[src/rtl/reset_seq_pkg.sv]
// Shared types and per-state output decode for the reset-node sequencer.
package reset_seq_pkg;

  typedef enum logic [2:0] {
    StRun     = 3'b000,
    StQuiesce = 3'b001,
    StAssert  = 3'b010,
    StHeld    = 3'b011,
    StWarmup  = 3'b100,
    StRelease = 3'b101
  } seq_state_t;

  // {quiesce_req, domain_resetn, domain_clken, stopped, started}
  localparam logic [4:0] OutRun     = 5'b01101;
  localparam logic [4:0] OutQuiesce = 5'b11100;
  localparam logic [4:0] OutAssert  = 5'b00100;
  localparam logic [4:0] OutHeld    = 5'b00010;
  localparam logic [4:0] OutWarmup  = 5'b00100;
  localparam logic [4:0] OutRelease = 5'b01100;

  function automatic logic [4:0] state_outputs(seq_state_t s);
    logic [4:0] o;
    o = OutHeld;
    case (s)
      StRun:     o = OutRun;
      StQuiesce: o = OutQuiesce;
      StAssert:  o = OutAssert;
      StHeld:    o = OutHeld;
      StWarmup:  o = OutWarmup;
      StRelease: o = OutRelease;
      default:   o = OutHeld;
    endcase
    return o;
  endfunction

endpackage

[src/rtl/reset_seq_counter.sv]
// Loadable down-counter shared by every timed phase of the sequencer.
module reset_seq_counter
  import reset_seq_pkg::*;
#(
  parameter int unsigned CntW = 8
) (
  input  logic            clk_i,
  input  logic            rst_ni,
  input  logic            load_i,
  input  logic [CntW-1:0] load_val_i,
  input  logic            dec_i,
  output logic            zero_o
);

  logic [CntW-1:0] cnt_d, cnt_q;

  always_comb begin
    cnt_d = cnt_q;
    if (load_i) begin
      cnt_d = load_val_i;
    end else if (dec_i && (cnt_q != '0)) begin
      cnt_d = cnt_q - CntW'(1);
    end
  end

  always_ff @(posedge clk_i or negedge rst_ni) begin
    if (!rst_ni) begin
      cnt_q <= '0;
    end else begin
      cnt_q <= cnt_d;
    end
  end

  assign zero_o = (cnt_q == '0);

endmodule

[src/rtl/reset_node_sequencer.sv]
// Sequences one reset domain through quiesce, reset, clock gating, warm-up and release.
// Optional quiesce timeout: define RESET_SEQ_QUIESCE_TIMEOUT_EN.
module reset_node_sequencer
  import reset_seq_pkg::*;
#(
  parameter int unsigned CNT_W           = 8,
  parameter int unsigned ASSERT_CYCLES   = 4,
  parameter int unsigned WARMUP_CYCLES   = 4,
  parameter int unsigned RELEASE_CYCLES  = 8,
  parameter int unsigned QUIESCE_TIMEOUT = 64
) (
  input  logic clock,
  input  logic async_resetn,
  input  logic stop_req,
  input  logic start_req,
  input  logic quiesce_ack,
  output logic quiesce_req,
  output logic domain_resetn,
  output logic domain_clken,
  output logic stopped,
  output logic started,
  output logic timeout_flag
);

  if (ASSERT_CYCLES < 1 || ASSERT_CYCLES > (2 ** CNT_W)) begin : g_bad_assert
    $error("ASSERT_CYCLES out of range");
  end
  if (WARMUP_CYCLES < 1 || WARMUP_CYCLES > (2 ** CNT_W)) begin : g_bad_warmup
    $error("WARMUP_CYCLES out of range");
  end
  if (RELEASE_CYCLES < 1 || RELEASE_CYCLES > (2 ** CNT_W)) begin : g_bad_release
    $error("RELEASE_CYCLES out of range");
  end
  if (QUIESCE_TIMEOUT < 1 || QUIESCE_TIMEOUT > (2 ** CNT_W)) begin : g_bad_timeout
    $error("QUIESCE_TIMEOUT out of range");
  end

  localparam logic [CNT_W-1:0] AssertLoad  = CNT_W'(ASSERT_CYCLES - 1);
  localparam logic [CNT_W-1:0] WarmupLoad  = CNT_W'(WARMUP_CYCLES - 1);
  localparam logic [CNT_W-1:0] ReleaseLoad = CNT_W'(RELEASE_CYCLES - 1);

  seq_state_t       state_d, state_q;
  logic [4:0]       out_q;
  logic             cnt_load, cnt_dec, cnt_zero;
  logic [CNT_W-1:0] cnt_load_val;

`ifdef RESET_SEQ_QUIESCE_TIMEOUT_EN
  localparam logic [CNT_W-1:0] QuiesceLoad = CNT_W'(QUIESCE_TIMEOUT - 1);
  logic timeout_set, timeout_q;
`endif

  always_comb begin
    state_d      = state_q;
    cnt_load     = 1'b0;
    cnt_dec      = 1'b0;
    cnt_load_val = '0;
`ifdef RESET_SEQ_QUIESCE_TIMEOUT_EN
    timeout_set  = 1'b0;
`endif
    unique case (state_q)
      StRun: begin
        if (stop_req) begin
          state_d = StQuiesce;
`ifdef RESET_SEQ_QUIESCE_TIMEOUT_EN
          cnt_load     = 1'b1;
          cnt_load_val = QuiesceLoad;
`endif
        end
      end
      StQuiesce: begin
        if (quiesce_ack) begin
          state_d      = StAssert;
          cnt_load     = 1'b1;
          cnt_load_val = AssertLoad;
`ifdef RESET_SEQ_QUIESCE_TIMEOUT_EN
        end else if (cnt_zero) begin
          // Domain never drained: force it into reset anyway and remember why.
          state_d      = StAssert;
          cnt_load     = 1'b1;
          cnt_load_val = AssertLoad;
          timeout_set  = 1'b1;
        end else begin
          cnt_dec = 1'b1;
`endif
        end
      end
      StAssert: begin
        if (cnt_zero) state_d = StHeld;
        else          cnt_dec = 1'b1;
      end
      StHeld: begin
        if (start_req) begin
          state_d      = StWarmup;
          cnt_load     = 1'b1;
          cnt_load_val = WarmupLoad;
        end
      end
      StWarmup: begin
        if (cnt_zero) begin
          state_d      = StRelease;
          cnt_load     = 1'b1;
          cnt_load_val = ReleaseLoad;
        end else begin
          cnt_dec = 1'b1;
        end
      end
      StRelease: begin
        if (cnt_zero) state_d = StRun;
        else          cnt_dec = 1'b1;
      end
      default: state_d = StHeld;
    endcase
  end

  // Outputs are registered from the next state so they move on the same edge as the state.
  always_ff @(posedge clock or negedge async_resetn) begin
    if (!async_resetn) begin
      state_q <= StHeld;
      out_q   <= OutHeld;
    end else begin
      state_q <= state_d;
      out_q   <= state_outputs(state_d);
    end
  end

  assign {quiesce_req, domain_resetn, domain_clken, stopped, started} = out_q;

`ifdef RESET_SEQ_QUIESCE_TIMEOUT_EN
  always_ff @(posedge clock or negedge async_resetn) begin
    if (!async_resetn) begin
      timeout_q <= 1'b0;
    end else if (timeout_set) begin
      timeout_q <= 1'b1;
    end
  end
  assign timeout_flag = timeout_q;
`else
  assign timeout_flag = 1'b0;
`endif

  reset_seq_counter #(
    .CntW (CNT_W)
  ) u_counter (
    .clk_i      (clock),
    .rst_ni     (async_resetn),
    .load_i     (cnt_load),
    .load_val_i (cnt_load_val),
    .dec_i      (cnt_dec),
    .zero_o     (cnt_zero)
  );

endmodule

[config.mk]
export PLATFORM = asap7
export DESIGN_NAME = reset_node_sequencer
export DESIGN_NICKNAME = d
export VERILOG_FILES = /design/src/rtl/reset_seq_pkg.sv /design/src/rtl/reset_seq_counter.sv /design/src/rtl/reset_node_sequencer.sv
export SDC_FILE = /design/constraint.sdc
export NUM_CORES = 1
export LEC_CHECK = 0
export ABC_CLOCK_PERIOD_IN_PS = 435
export BUFFER_PORTS_ARGS = -buffer_cell BUFx2_ASAP7_75t_R
export CAP_MARGIN = 25
export CELL_PAD_IN_SITES_DETAIL_PLACEMENT = 1
export CELL_PAD_IN_SITES_GLOBAL_PLACEMENT = 1
export CORE_ASPECT_RATIO = 1.2
export CORE_MARGIN = 1
export CORE_UTILIZATION = 25
export CORNER = BC
export DETAILED_ROUTE_END_ITERATION = 8
export GPL_TIMING_DRIVEN = 1
export PLACE_DENSITY_LB_ADDON = 0.1
export SYNTH_ARGS = -nofsm -noshare
export SYNTH_HDL_FRONTEND = slang
export SYNTH_SLANG_ARGS = --single-unit
[constraint.sdc]
# times in ps, capacitances in fF
create_clock -name clock -period 435 [get_ports clock]
set_input_delay 108.75 -clock clock [delete_from_list [all_inputs] [get_ports clock]]
set_output_delay 108.75 -clock clock [all_outputs]
set_load 2 [all_outputs]
* Yosys cells after proc, flatten, opt, wreduce, memory -nomap -nowiden
Index checks and enable logic that the tools add are counted.
** Storage, ports and cells
- Logic and storage cells :: 41
- Flip-flop bits (word level) :: 16
- Bits of input ports :: 5
- Output and inout port bits :: 6
** Cells by class
- Multiplexer cells :: 20
- Reduce and logical (&&, ||, !) cells :: 8
- Equal/unequal tests :: 9
- Add/subtract/negate cells :: 1
** Operators by type and width (count)
- $mux 3 :: 7
- $pmux 5 s4 :: 1
- $pmux 3 s6 :: 1
- $mux 8 :: 2
- $eq 3x3->1 const B :: 4
- $eq 3x2->1 const B :: 3
- $pmux 3 s3 :: 1
- $logic_not 8->1 :: 1
- $reduce_bool 8->1 :: 1
- $sub 8x1->8 const B :: 1
- $eq 3x1->1 const B :: 2
- $logic_not 3->1 :: 2
- $mux 1 :: 5
- $mux 2 :: 2
- $pmux 1 s3 :: 1
- $reduce_or 3->1 :: 1
- $reduce_bool 2->1 :: 1
- $reduce_or 2->1 :: 1
- $logic_and 1x1->1 :: 1

* Depth between registers and ports, before layout
Gate-level depths: netlist (run 1).
- Depth after elaboration :: 6
- Mapped depth :: 6

* Cells and area by module
From an unflattened synthesis (run 1), not the netlist that was laid out.
** Second synthesis, totals
- Cell total of the unflattened synthesis :: 110
- Area total of the unflattened synthesis :: 15.134 um2
** Modules (own cells, without submodules)
- reset_seq_counter :: area an instance 8.063 um2, sequential area each 3.033 um2, times used 1, cells an instance 59
- reset_node_sequencer :: area an instance 7.071 um2, sequential area each 3.033 um2, times used 1, cells an instance 51

* Worst setup path after synthesis (run 1)
No wires, ideal clock.
- Path kind :: input to register
- Start :: input port quiesce_ack
- End :: register u_counter.cnt_q[2]
- Buffers on the path :: 0
- Data required time :: 428.8 ps
- Arrival time :: 205.6 ps
- Setup time :: 6.2 ps
- Path slack :: 223.2 ps
- Stages on the path :: 5
- Cells stage by stage :: AND2x2 > AO21x1 > AOI21x1 > AO221x1 > OAI21x1
** On the way
- Word-level cells in the longest chain between the ends :: 3
- Elaborated cells on any way between the ends :: 4
- Those cells by class :: mux (3); reduce/logical (1)
** RTL lines
- from (decl) :: line reset_node_sequencer.sv:16 : input logic quiesce_ack,
- $mux 1 (*) :: line reset_node_sequencer.sv:71 : if (quiesce_ack) begin
- $pmux 1 s3 (*) :: line reset_node_sequencer.sv:60 : unique case (state_q)
- $mux 8 / $reduce_bool 2->1 (equally long branches)
- to (signal assigned) :: line reset_seq_counter.sv:30 : cnt_q <= cnt_d;
- to (decl) :: line reset_seq_counter.sv:15 : logic [CntW-1:0] cnt_d, cnt_q;
Every way passes the cells marked *; elsewhere a longest branch is shown, timed or not.
A chain may end at the register's enable or synchronous reset.

* Worst setup path after layout (run 1)
- Start :: register out_q[3]
- End :: output port domain_resetn
** RTL lines
- from (decl) :: line reset_node_sequencer.sv:43 : logic [4:0] out_q;
- from (signal assigned) :: line reset_node_sequencer.sv:119 : out_q <= OutHeld;
- from (signal assigned) :: line reset_node_sequencer.sv:122 : out_q <= state_outputs(state_d);
- to (decl) :: line reset_node_sequencer.sv:18 : output logic domain_resetn,
No word-level cell between the ends.

==> results of run 1 <==
-- final cells by class --
cell class                 count  area [sq um]
sequential                    16         6.065
tap                           58         1.691
clock buffer                   3        0.2187
timing repair buffer           9        0.6561
fill                         295         35.75
tie                           17        0.7436
inverter                      12        0.5540
multi-input combinational     55         6.328
-- cell usage after synthesis, drive strengths merged, types with 2 or more instances --
| library cell | instances |
|---|---|
| OR3 | 2 |
| BUF | 4 |
| NAND3 | 2 |
| XNOR2 | 3 |
| OA21 | 2 |
| AO21 | 8 |
| AND3 | 4 |
| OA211 | 4 |
| OAI21 | 2 |
| AOI21 | 6 |
| INV | 12 |
| AND4 | 2 |
| AO221 | 3 |
| NAND2 | 5 |
| DFFASRHQN | 16 |
| AND2 | 7 |
-- registers in the layout (all words and copies together), names as in the netlist --
register / cells
state_q: 3
out_q: 5
u_counter.cnt_q: 8
-- worst max-delay path: stages (launching register included) --
cell and delay, ps:
DFFASRHQNx1 41, INVx1 7, BUFx2 15
-- cells by family (layout without fill, tap and decap cells) --
family                 Yosys count  in the layout  synth area share
XOR/XNOR                         4              4           0.04995
AND/OR/NAND/NOR                 24             24            0.1976
AO/OA/AOI/OAI                   27             27            0.2237
other                            2             17          0.006515
flip-flops                      16             16            0.4517
buffers and inverters           16             24           0.07058
-- path summary, 6_finish.rpt --
| check | depth (start not counted) | to |
|---|---|---|
| min in group asynchronous | 1 | out_q[2] |
| worst max-delay path | 2 | domain_resetn |
| worst max register to register | 5 | u_counter.cnt_q[2] |
| worst min register to register | 2 | u_counter.cnt_q[7] |
| max in group asynchronous | 1 | state_q[1] |
| worst min-delay path | 2 | u_counter.cnt_q[7] |
-- through the flow --
step	instance area, sq um	hold WS, ps	utilization	cells
after global routing	16.26	48.58	0.3126	170
after CTS	16.26	46.47	0.3126	170
after detailed placement	16.04	45.80	0.3084	167
final	16.26	45.66	0.3126	170
after floorplan	14.08	43.26	-	104
after global placement	16.04	45.58	0.3084	167
-- routing by layer --
| layer | up-vias | global-route usage |
|---|---|---|
| M7 | - | 0 |
| M6 | 0 | 0 |
| M5 | 0 | 0.01440 |
| M4 | 9 | 0.01169 |
| M3 | 19 | 0.08742 |
| M2 | 491 | 0.07888 |
| M1 | 330 | - |
-- report_power, final --
group          leakage (nW)  switching, mW  internal, mW  total (mW)
logic                  6.32        0.00339      0.000887     0.00428
registers              1.76              0        0.0355      0.0355
clock network         0.130         0.0178       0.00945      0.0272
-- cell usage in the layout, fill, tap and decap left out --
cell / count
DFFASRHQNx1: 16
TIEHIx1: 16
BUFx2: 12
INVx1: 10
AO21x1: 8
AND2x2: 6
AOI21x1: 6
NAND2x1: 5
OA211x2: 4
AND3x1: 3
AO221x1: 3
INVx2: 2
AND4x2: 2
OA21x2: 2
OR3x1: 2
XNOR2x1: 2
OAI21x1: 2
NAND3x1: 2
AND2x4: 1
AO32x1: 1
AND5x2: 1
AOI22x1: 1
XOR2x2: 1
XNOR2x2: 1
NOR3x1: 1
AND3x2: 1
TIELOx1: 1
==> flow_summary.ini, run 1 <==
[pwr]
vdd_drop_max_mv = 0.8044
power_mw = 0.06697
leakage_nw = 8.206
pwr_density_cell_nw_per_um2 = 4120

[timing]
clock_skew_ps = 1.964
final_max_slew_viol_count = 0
timing.slew.headroom = 0.8178
finalSetupTns_ps = 0
period_share = 0.4706
worstMarginPinSlew_ps = 58.30
grt_setup_unrepaired = false
fmax_mhz = 4885
finalSetupViolations = 0
hold_viol_final = 0
fin_ws_ps = 230.3
min_period_ps = 204.7

[finish]
num_antenna_cells = 0
drive_above_1_share = 0.2946
layout.nets = 119
syn2layout_area_growth_pct = 21.07

[placed_design]
dp_hpwl_um = 195.2
portBuffers = 9
post-place-ws_ps = 199.2
gp_congestion = 0.4844

[routing]
detail-route-antenna-nets = 0
routedWlPerCell_um = 1.482
remaining_drc_errors = 0
dr_total_vias = 849
drt_iter0_markers = 16
drtPass1Iterations = 2
m3_length_um = 139
wl_um = 252
highest_layer = M5
wirelength_m2_um = 94
wl_m4_um = 10
viasPerCell = 4.994

[worst_hold_path]
min_path_type = reg -> reg
hold_start = u_counter.cnt_q[7]

[worst_setup_path]
criticalPathCategory = reg -> out
cp-end-kind = output pin
start_kind = flip-flop
critPathMaxFanout = 1
r2r_start = u_counter.cnt_q[1]
r2r_slack_ps = 237
crit_start = out_q[3]
worst_ep_required_time_ps = 326
cp.arrival_ps = 96

[logic_synthesis]
avgSynthCellArea_sq_um = 0.1509
seq_area_frac_synth = 0.4517
yosysWarnings = 1
ys_types = 29
ys_ff_latch = 16
yosysTopAreaCell = DFFASRHQNx1
async_flop_share = 1.000
yosysTopAreaCellShare = 0.4517
netlist_instances = 89
ys.flop_type = DFFASRHQNx1
syn-cell-area_sq_um = 13.43
yosys-top-cells-area = DFFASRHQNx1, AO21x1, AOI21x1, AND2x2, OA211x2

[global_routing]
grt_pass1_vias = 908
grt_pass1_wl_um = 429
track_usage = 0.03973
grt-ovfl-total = 0
grt_max_degree = 17

[clock_network]
clk_pin_slew_ps = 21
cts_buffers = 3
cts-resized-gates = 0
clock_path_buffers = 2
cts_max_level = 1
clock-sinks = 16
clk_latency_ps = 32
cts_tree = done
cts-root-buf = BUFx2
postCtsSetupRepairBufs = 0
holdBufCountCts = 0

[die]
coreArea_sq_um = 52.01
ios = 11
die_h_um = 10.03
die_area_sq_um = 87.14
initial_core_util = 0.2582
placementRows = 29
die_w_um = 8.690

[outcome]
status = finished, final reports clean

[job]
maxCapViolCount = 0
Power figures use the tool's default switching activity.
==> run 2, diff against run 1 <==
--- a/config.mk
+++ b/config.mk
@@ -5,7 +5,7 @@
 export SDC_FILE = /design/constraint.sdc
 export NUM_CORES = 1
 export LEC_CHECK = 0
-export ABC_CLOCK_PERIOD_IN_PS = 435
+export ABC_CLOCK_PERIOD_IN_PS = 174
 export BUFFER_PORTS_ARGS = -buffer_cell BUFx2_ASAP7_75t_R
 export CAP_MARGIN = 25
 export CELL_PAD_IN_SITES_DETAIL_PLACEMENT = 1
==> constraint.sdc (replaced) <==
# times in ps, capacitances in fF
create_clock -name clock -period 174 [get_ports clock]
set_input_delay 43.5 -clock clock [delete_from_list [all_inputs] [get_ports clock]]
set_output_delay 43.5 -clock clock [all_outputs]
set_load 2 [all_outputs]
==> run 2 against run 1 <==
  * Sequential share of layout area fell by 4.4 points
  * Worst hold slack lost 31 ps
  * Setup slack lost 230 ps
==> flow_summary.ini, run 2 (synthesized netlist as in run 1, its figures left out) <==
[die]
initial_core_util = 0.2582
die_w_um = 8.690
die_h_um = 10.03
placementRows = 29
coreArea_sq_um = 52.01
ios = 11
die_area_sq_um = 87.14

[clock_network]
cts_tree = done
cts-root-buf = BUFx2
clock-sinks = 16
clk_latency_ps = 32
cts_max_level = 1
clk_pin_slew_ps = 21
clock_path_buffers = 2
cts_buffers = 3

[worst_setup_path]
cp_slowest_cell = DFFASRHQNx1
r2r_start = state_q[1]
start_kind = flip-flop
worst_ep_required_time_ps = 194
crit_family = flip-flops
criticalPathCategory = reg -> reg
regToRegEndpoint = u_counter.cnt_q[7]
r2r_slack_ps = 2
r2r_cells = 6
cpPeakStageDelay_ps = 54
path_cells = BUFx3 -> AND2x2 -> AO21x1 -> AOI21x1 -> BUFx6f -> AND3x2
cp-end-kind = flip-flop
critPathMaxFanout = 7
crit_buf_inv = 2
cp.arrival_ps = 192

[pwr]
seqPwrFrac = 0.458
switching_power_mw = 0.05301
swShare = 0.2738
combPwrFrac = 0.058
internal-power_mw = 0.1406
power_mw = 0.1936
pwr_density_cell_nw_per_um2 = 10510
leakage_nw = 11.52
vdd_drop_max_mv = 2.017
clkPwrFrac = 0.484

[finish]
final_area_sq_um = 18.41
largest_register_ffs = 8
fillers = 326
layout.nets = 140
drive_above_1_share = 0.4179
reg_top3 = u_counter.cnt_q (8), out_q (5), state_q (3)
layout_common_cells = BUFx3, DFFASRHQNx1, TIEHIx1
syn2layout_area_growth_pct = 37.14
regMostFlops = u_counter.cnt_q
layout_commonest_cell = BUFx3
num_antenna_cells = 0

[routing]
m3_length_um = 131
remaining_drc_errors = 0
wl_m4_um = 12
routedWlPerCell_um = 1.318
viasPerCell = 4.844
wl_um = 253
drt_iter0_markers = 22
drtPass1Iterations = 3
dr_total_vias = 930
detail-route-antenna-nets = 0
wirelength_m2_um = 101

[worst_hold_path]
min_path_type = in -> async

[placed_design]
portBuffers = 9
post-place-ws_ps = -13.19
dp_hpwl_um = 195.4
gp_congestion = 0.4892
place_area_sq_um = 17.64

[timing]
grt_setup_unrepaired = true
final_max_slew_viol_count = 0
clock_skew_ps = 2.235
fin_ws_ps = 2.279
period_share = 0.9869
finalSetupTns_ps = 0
finalSetupViolations = 0
worstMarginPinSlew_ps = 56.24
hold_viol_final = 0
min_period_ps = 171.7
timing.slew.headroom = 0.8243
fmax_mhz = 5823

[global_routing]
grt_use_m3 = 0.08157
grt_pass1_wl_um = 416
grt_max_degree = 17
globalRoutem2Util = 0.07591
busiest_layer = M3
track_usage = 0.03791
grt-ovfl-total = 0
m4_usage = 0.01123
grt_pass1_vias = 924

[outcome]
status = finished, final reports clean

[job]
maxCapViolCount = 0
## run 2: layout make-up
cell class	count	area [sq um]	share of cell area
multi-input combinational	55	6.342	0.3444
sequential	16	6.065	0.3294
timing repair buffer	30	2.610	0.1417
tap	58	1.691	0.09185
tie	17	0.7436	0.04038
inverter	12	0.5686	0.03088
clock buffer	4	0.3937	0.02138
## run 2: power groups by stage
stage          registers [mW]  clock network [mW]  logic, mW
3_3_place_gp           0.0916                   0     0.0113
5_1_grt                0.0886              0.0998     0.0120
4_1_cts                0.0887              0.0964     0.0113
6_report               0.0887              0.0937     0.0112
3_5_place_dp           0.0916                   0     0.0113
2_1_floorplan          0.0916                   0    0.00525
## run 2: worst max-delay path by stage
stage	startpoint	endpoint	cells past startpoint
2_1_floorplan	u_counter.cnt_q[1]	u_counter.cnt_q[2]	5
3_3_place_gp	u_counter.cnt_q[5]	u_counter.cnt_q[7]	5
3_5_place_dp	u_counter.cnt_q[5]	u_counter.cnt_q[7]	5
4_1_cts	u_counter.cnt_q[4]	u_counter.cnt_q[7]	5
5_1_grt	u_counter.cnt_q[2]	u_counter.cnt_q[0]	6
6_report	state_q[1]	u_counter.cnt_q[7]	6
## run 2: timing repair
action	in CTS	in global routing
setup buffers	3	1
cloned	0	0
setup endpoints to repair	8	8
pin swaps	0	5
resized for setup	0	2
hold buffers	0	0
## run 2: layer usage
layer	share of wire	vias up
M7	0	-
M5	0.028	0
M6	0	0
M3	0.52	22
M1	-	373
M2	0.40	528
M4	0.047	7
## run 2: stage by stage
step / hold WS (ps) / util / std cells
after detailed placement: 46.95 / 0.3392 / 184
after CTS: 15.48 / 0.3518 / 191
after floorplan: 17.71 / - / 104
final: 15.03 / 0.3541 / 192
after global placement: 46.67 / 0.3392 / 184
after global routing: 14.72 / 0.3541 / 192
==> run 3, diff against run 2 <==
--- a/config.mk
+++ b/config.mk
@@ -5,6 +5,7 @@
 export SDC_FILE = /design/constraint.sdc
 export NUM_CORES = 1
 export LEC_CHECK = 0
+export ABC_AREA = 1
 export ABC_CLOCK_PERIOD_IN_PS = 174
 export BUFFER_PORTS_ARGS = -buffer_cell BUFx2_ASAP7_75t_R
 export CAP_MARGIN = 25
@@ -15,6 +16,7 @@
 export CORE_UTILIZATION = 25
 export CORNER = BC
 export DETAILED_ROUTE_END_ITERATION = 8
+export GPL_ROUTABILITY_DRIVEN = 0
 export GPL_TIMING_DRIVEN = 1
 export PLACE_DENSITY_LB_ADDON = 0.1
 export SYNTH_ARGS = -nofsm -noshare
==> run 3 against run 2 <==
  * Maximum frequency shrank 0.12%
  * Routed wire length grew 21%
  * Count of clock-buffer cells in the layout is the same
  * Synthesized area grew 23%
  * Worst hold slack lost 2.2 ps
  * Clock power grew 4.7%
  * Sequential power grew to 2.9 times the previous value
  * Cell count grew 24%
  * Global-route usage grew 0.27 points
  * First-iteration DRC count shrank 45%
  * Total power grew to 6.3 times the previous value
  * Utilization grew 0.64 points
==> flow_summary.ini, run 3 <==
[logic_synthesis]
ys.flop_type = DFFASRHQNx1
seq_area_frac_synth = 0.3678
synth_comb_area_leader = simple AND/OR/NAND/NOR gates
yosysTopAreaCell = DFFASRHQNx1
netlist_instances = 121
synth_commonest_cells = DFFASRHQNx1, INVx1, NAND2x1, NOR2x1, OAI21x1
synth-compound-area-share = 0.1521
async_flop_share = 1.000
ys_ff_latch = 16
yosysWarnings = 1
yosys.area_share.simple = 0.3537
syn-cell-area_sq_um = 16.49
ys_types = 23
synth_fa_ha_area_frac = 0
yosysTopAreaCellShare = 0.3678
avgSynthCellArea_sq_um = 0.1363
synth-xor-area-share = 0.01945
yosys-top-cells-area = DFFASRHQNx1, NAND2x2, OAI21x1, NAND2x1, NOR2x1

[outcome]
status = finished, final reports clean

[clock_network]
cts_buffers = 3
cts_max_level = 1
clk_latency_ps = 33
cts_tree = done
clock-sinks = 16
clock_path_buffers = 2
cts-root-buf = BUFx2
holdBufCountCts = 0
clk_pin_slew_ps = 23

[finish]
final_area_sq_um = 22.88
largest_register_ffs = 8
layout_common_cells = BUFx3, INVx1, DFFASRHQNx1, TIEHIx1, NAND2x2
fillers = 398
layout_commonest_cell = BUFx3
regMostFlops = u_counter.cnt_q
drive_above_1_share = 0.4400
num_antenna_cells = 0
layout.nets = 181
final_util = 0.3605
syn2layout_area_growth_pct = 38.73
reg_top3 = u_counter.cnt_q (8), out_q (5), state_q (3)

[pwr]
combPwrFrac = 0.713
pwr_density_cell_nw_per_um2 = 53650
power_mw = 1.227
seqPwrFrac = 0.207
clkPwrFrac = 0.080
internal-power_mw = 0.6412
switching_power_mw = 0.5862
swShare = 0.4776
vdd_drop_max_mv = 8.371
leakage_nw = 12.99

[timing]
timing.slew.headroom = 0.8172
hold_viol_final = 0
final_max_slew_viol_count = 0
finalSetupViolations = 0
period_share = 0.9881
fin_ws_ps = 2.066
grt_setup_unrepaired = true
clock_skew_ps = 2.507
min_period_ps = 171.9
hold_slack_ps = 12.79
worstMarginPinSlew_ps = 58.49
fmax_mhz = 5816

[routing]
wl_um = 307
dr_total_vias = 1089
drtPass1Iterations = 2
wirelength_m2_um = 119
drt_iter0_markers = 12
routedWlPerCell_um = 1.285
wl_m4_um = 9
detail-route-antenna-nets = 0
m3_length_um = 171
remaining_drc_errors = 0
viasPerCell = 4.556

[global_routing]
track_usage = 0.04061
grt_max_degree = 17
grt_pass1_vias = 1143
grt_pass1_wl_um = 531
grt-ovfl-total = 0
m4_usage = 0.01006
globalRoutem2Util = 0.08124
grt_use_m3 = 0.09259
busiest_layer = M3

[worst_setup_path]
start_kind = flip-flop
cp-end-kind = flip-flop
criticalPathCategory = reg -> reg
cp.arrival_ps = 192
critPathMaxFanout = 6
worst_ep_required_time_ps = 194

[die]
die_area_sq_um = 102.6
placementRows = 32
die_h_um = 10.90
die_w_um = 9.413
initial_core_util = 0.2599
ios = 11
coreArea_sq_um = 63.45

[placed_design]
dp_hpwl_um = 255.6
post-place-ws_ps = 0.8042
portBuffers = 9
place_area_sq_um = 20.76

[worst_hold_path]
min_path_type = in -> async

[job]
maxCapViolCount = 0
## run 3: cell count changes after synthesis, moves of 3 or more
cell	change
OAI21x1	+10
AO21x1	-4
AO221x1	-3
NAND2x1	+9
NAND2x2	+11
INVx4	+3
OA211x2	-4
NOR2x2	+7
AND2x2	-5
NOR2x1	+13
INVx1	+6
## run 3: layer usage
| metal | vias up | part of all wire |
|---|---|---|
| M1 | 454 | - |
| M2 | 602 | 0.39 |
| M3 | 21 | 0.56 |
| M4 | 12 | 0.029 |
| M5 | 0 | 0.023 |
| M6 | 0 | 0 |
| M7 | - | 0 |
## run 3: worst max-delay path: stages (launching register included)
cell and delay [ps]:
DFFASRHQNx1 54, NAND2x2 18, NOR2x2 11, NAND2x2 17, NOR2x1 16, NOR2x2 12
NAND2x2 15, NOR2x2 14
## run 3: repair_timing
| item | in CTS | in global routing |
|---|---|---|
| setup buffers | 4 | 10 |
| pin swaps | 9 | 18 |
| endpoints found under the setup margin | 4 | 12 |
| gates resized for setup | 2 | 5 |
## run 3: per-stage QoR
stage	TNS, ps	std cells
global placement	0	221
finish	0	239
CTS	-0.5524	229
detailed placement	0	221
global route	-25.19	239
floorplan	-2.475	136
## run 3: power groups by stage
stage                     sequential, mW  clock [mW]  combinational (mW)
after detailed placement           0.259           0               0.766
after global routing               0.258       0.104               0.918
final                              0.254      0.0981               0.876
after floorplan                    0.268           0               0.601
after global placement             0.258           0               0.764
after CTS                          0.255      0.0994               0.799
## run 3: final timing paths
kind	endpoint	startpoint	cells past startpoint	slack [ps]
worst max-delay path	out_q[1]	u_counter.cnt_q[1]	7	2
worst min-delay path	u_counter.cnt_q[5]	async_resetn	1	13
worst max register to register	out_q[1]	u_counter.cnt_q[1]	7	2
worst min register to register	u_counter.cnt_q[7]	u_counter.cnt_q[7]	1	39
max in group asynchronous	state_q[1]	async_resetn	1	129
min in group clock	u_counter.cnt_q[7]	u_counter.cnt_q[7]	1	39
## run 3: logic make-up after synthesis
logic type	count (synthesis)
XOR/XNOR	2
AO/OA/AOI/OAI	22
buffers and inverters	27
flip-flops	16
other	2
AND/OR/NAND/NOR	52
## run 3: final cells by class
class	count	area [sq um]	area share
clock buffer	4	0.3937	0.01721
tap	64	1.866	0.08158
inverter	23	1.196	0.05226
multi-input combinational	76	9.010	0.3939
timing repair buffer	39	3.601	0.1574
tie	17	0.7436	0.03250
sequential	16	6.065	0.2651
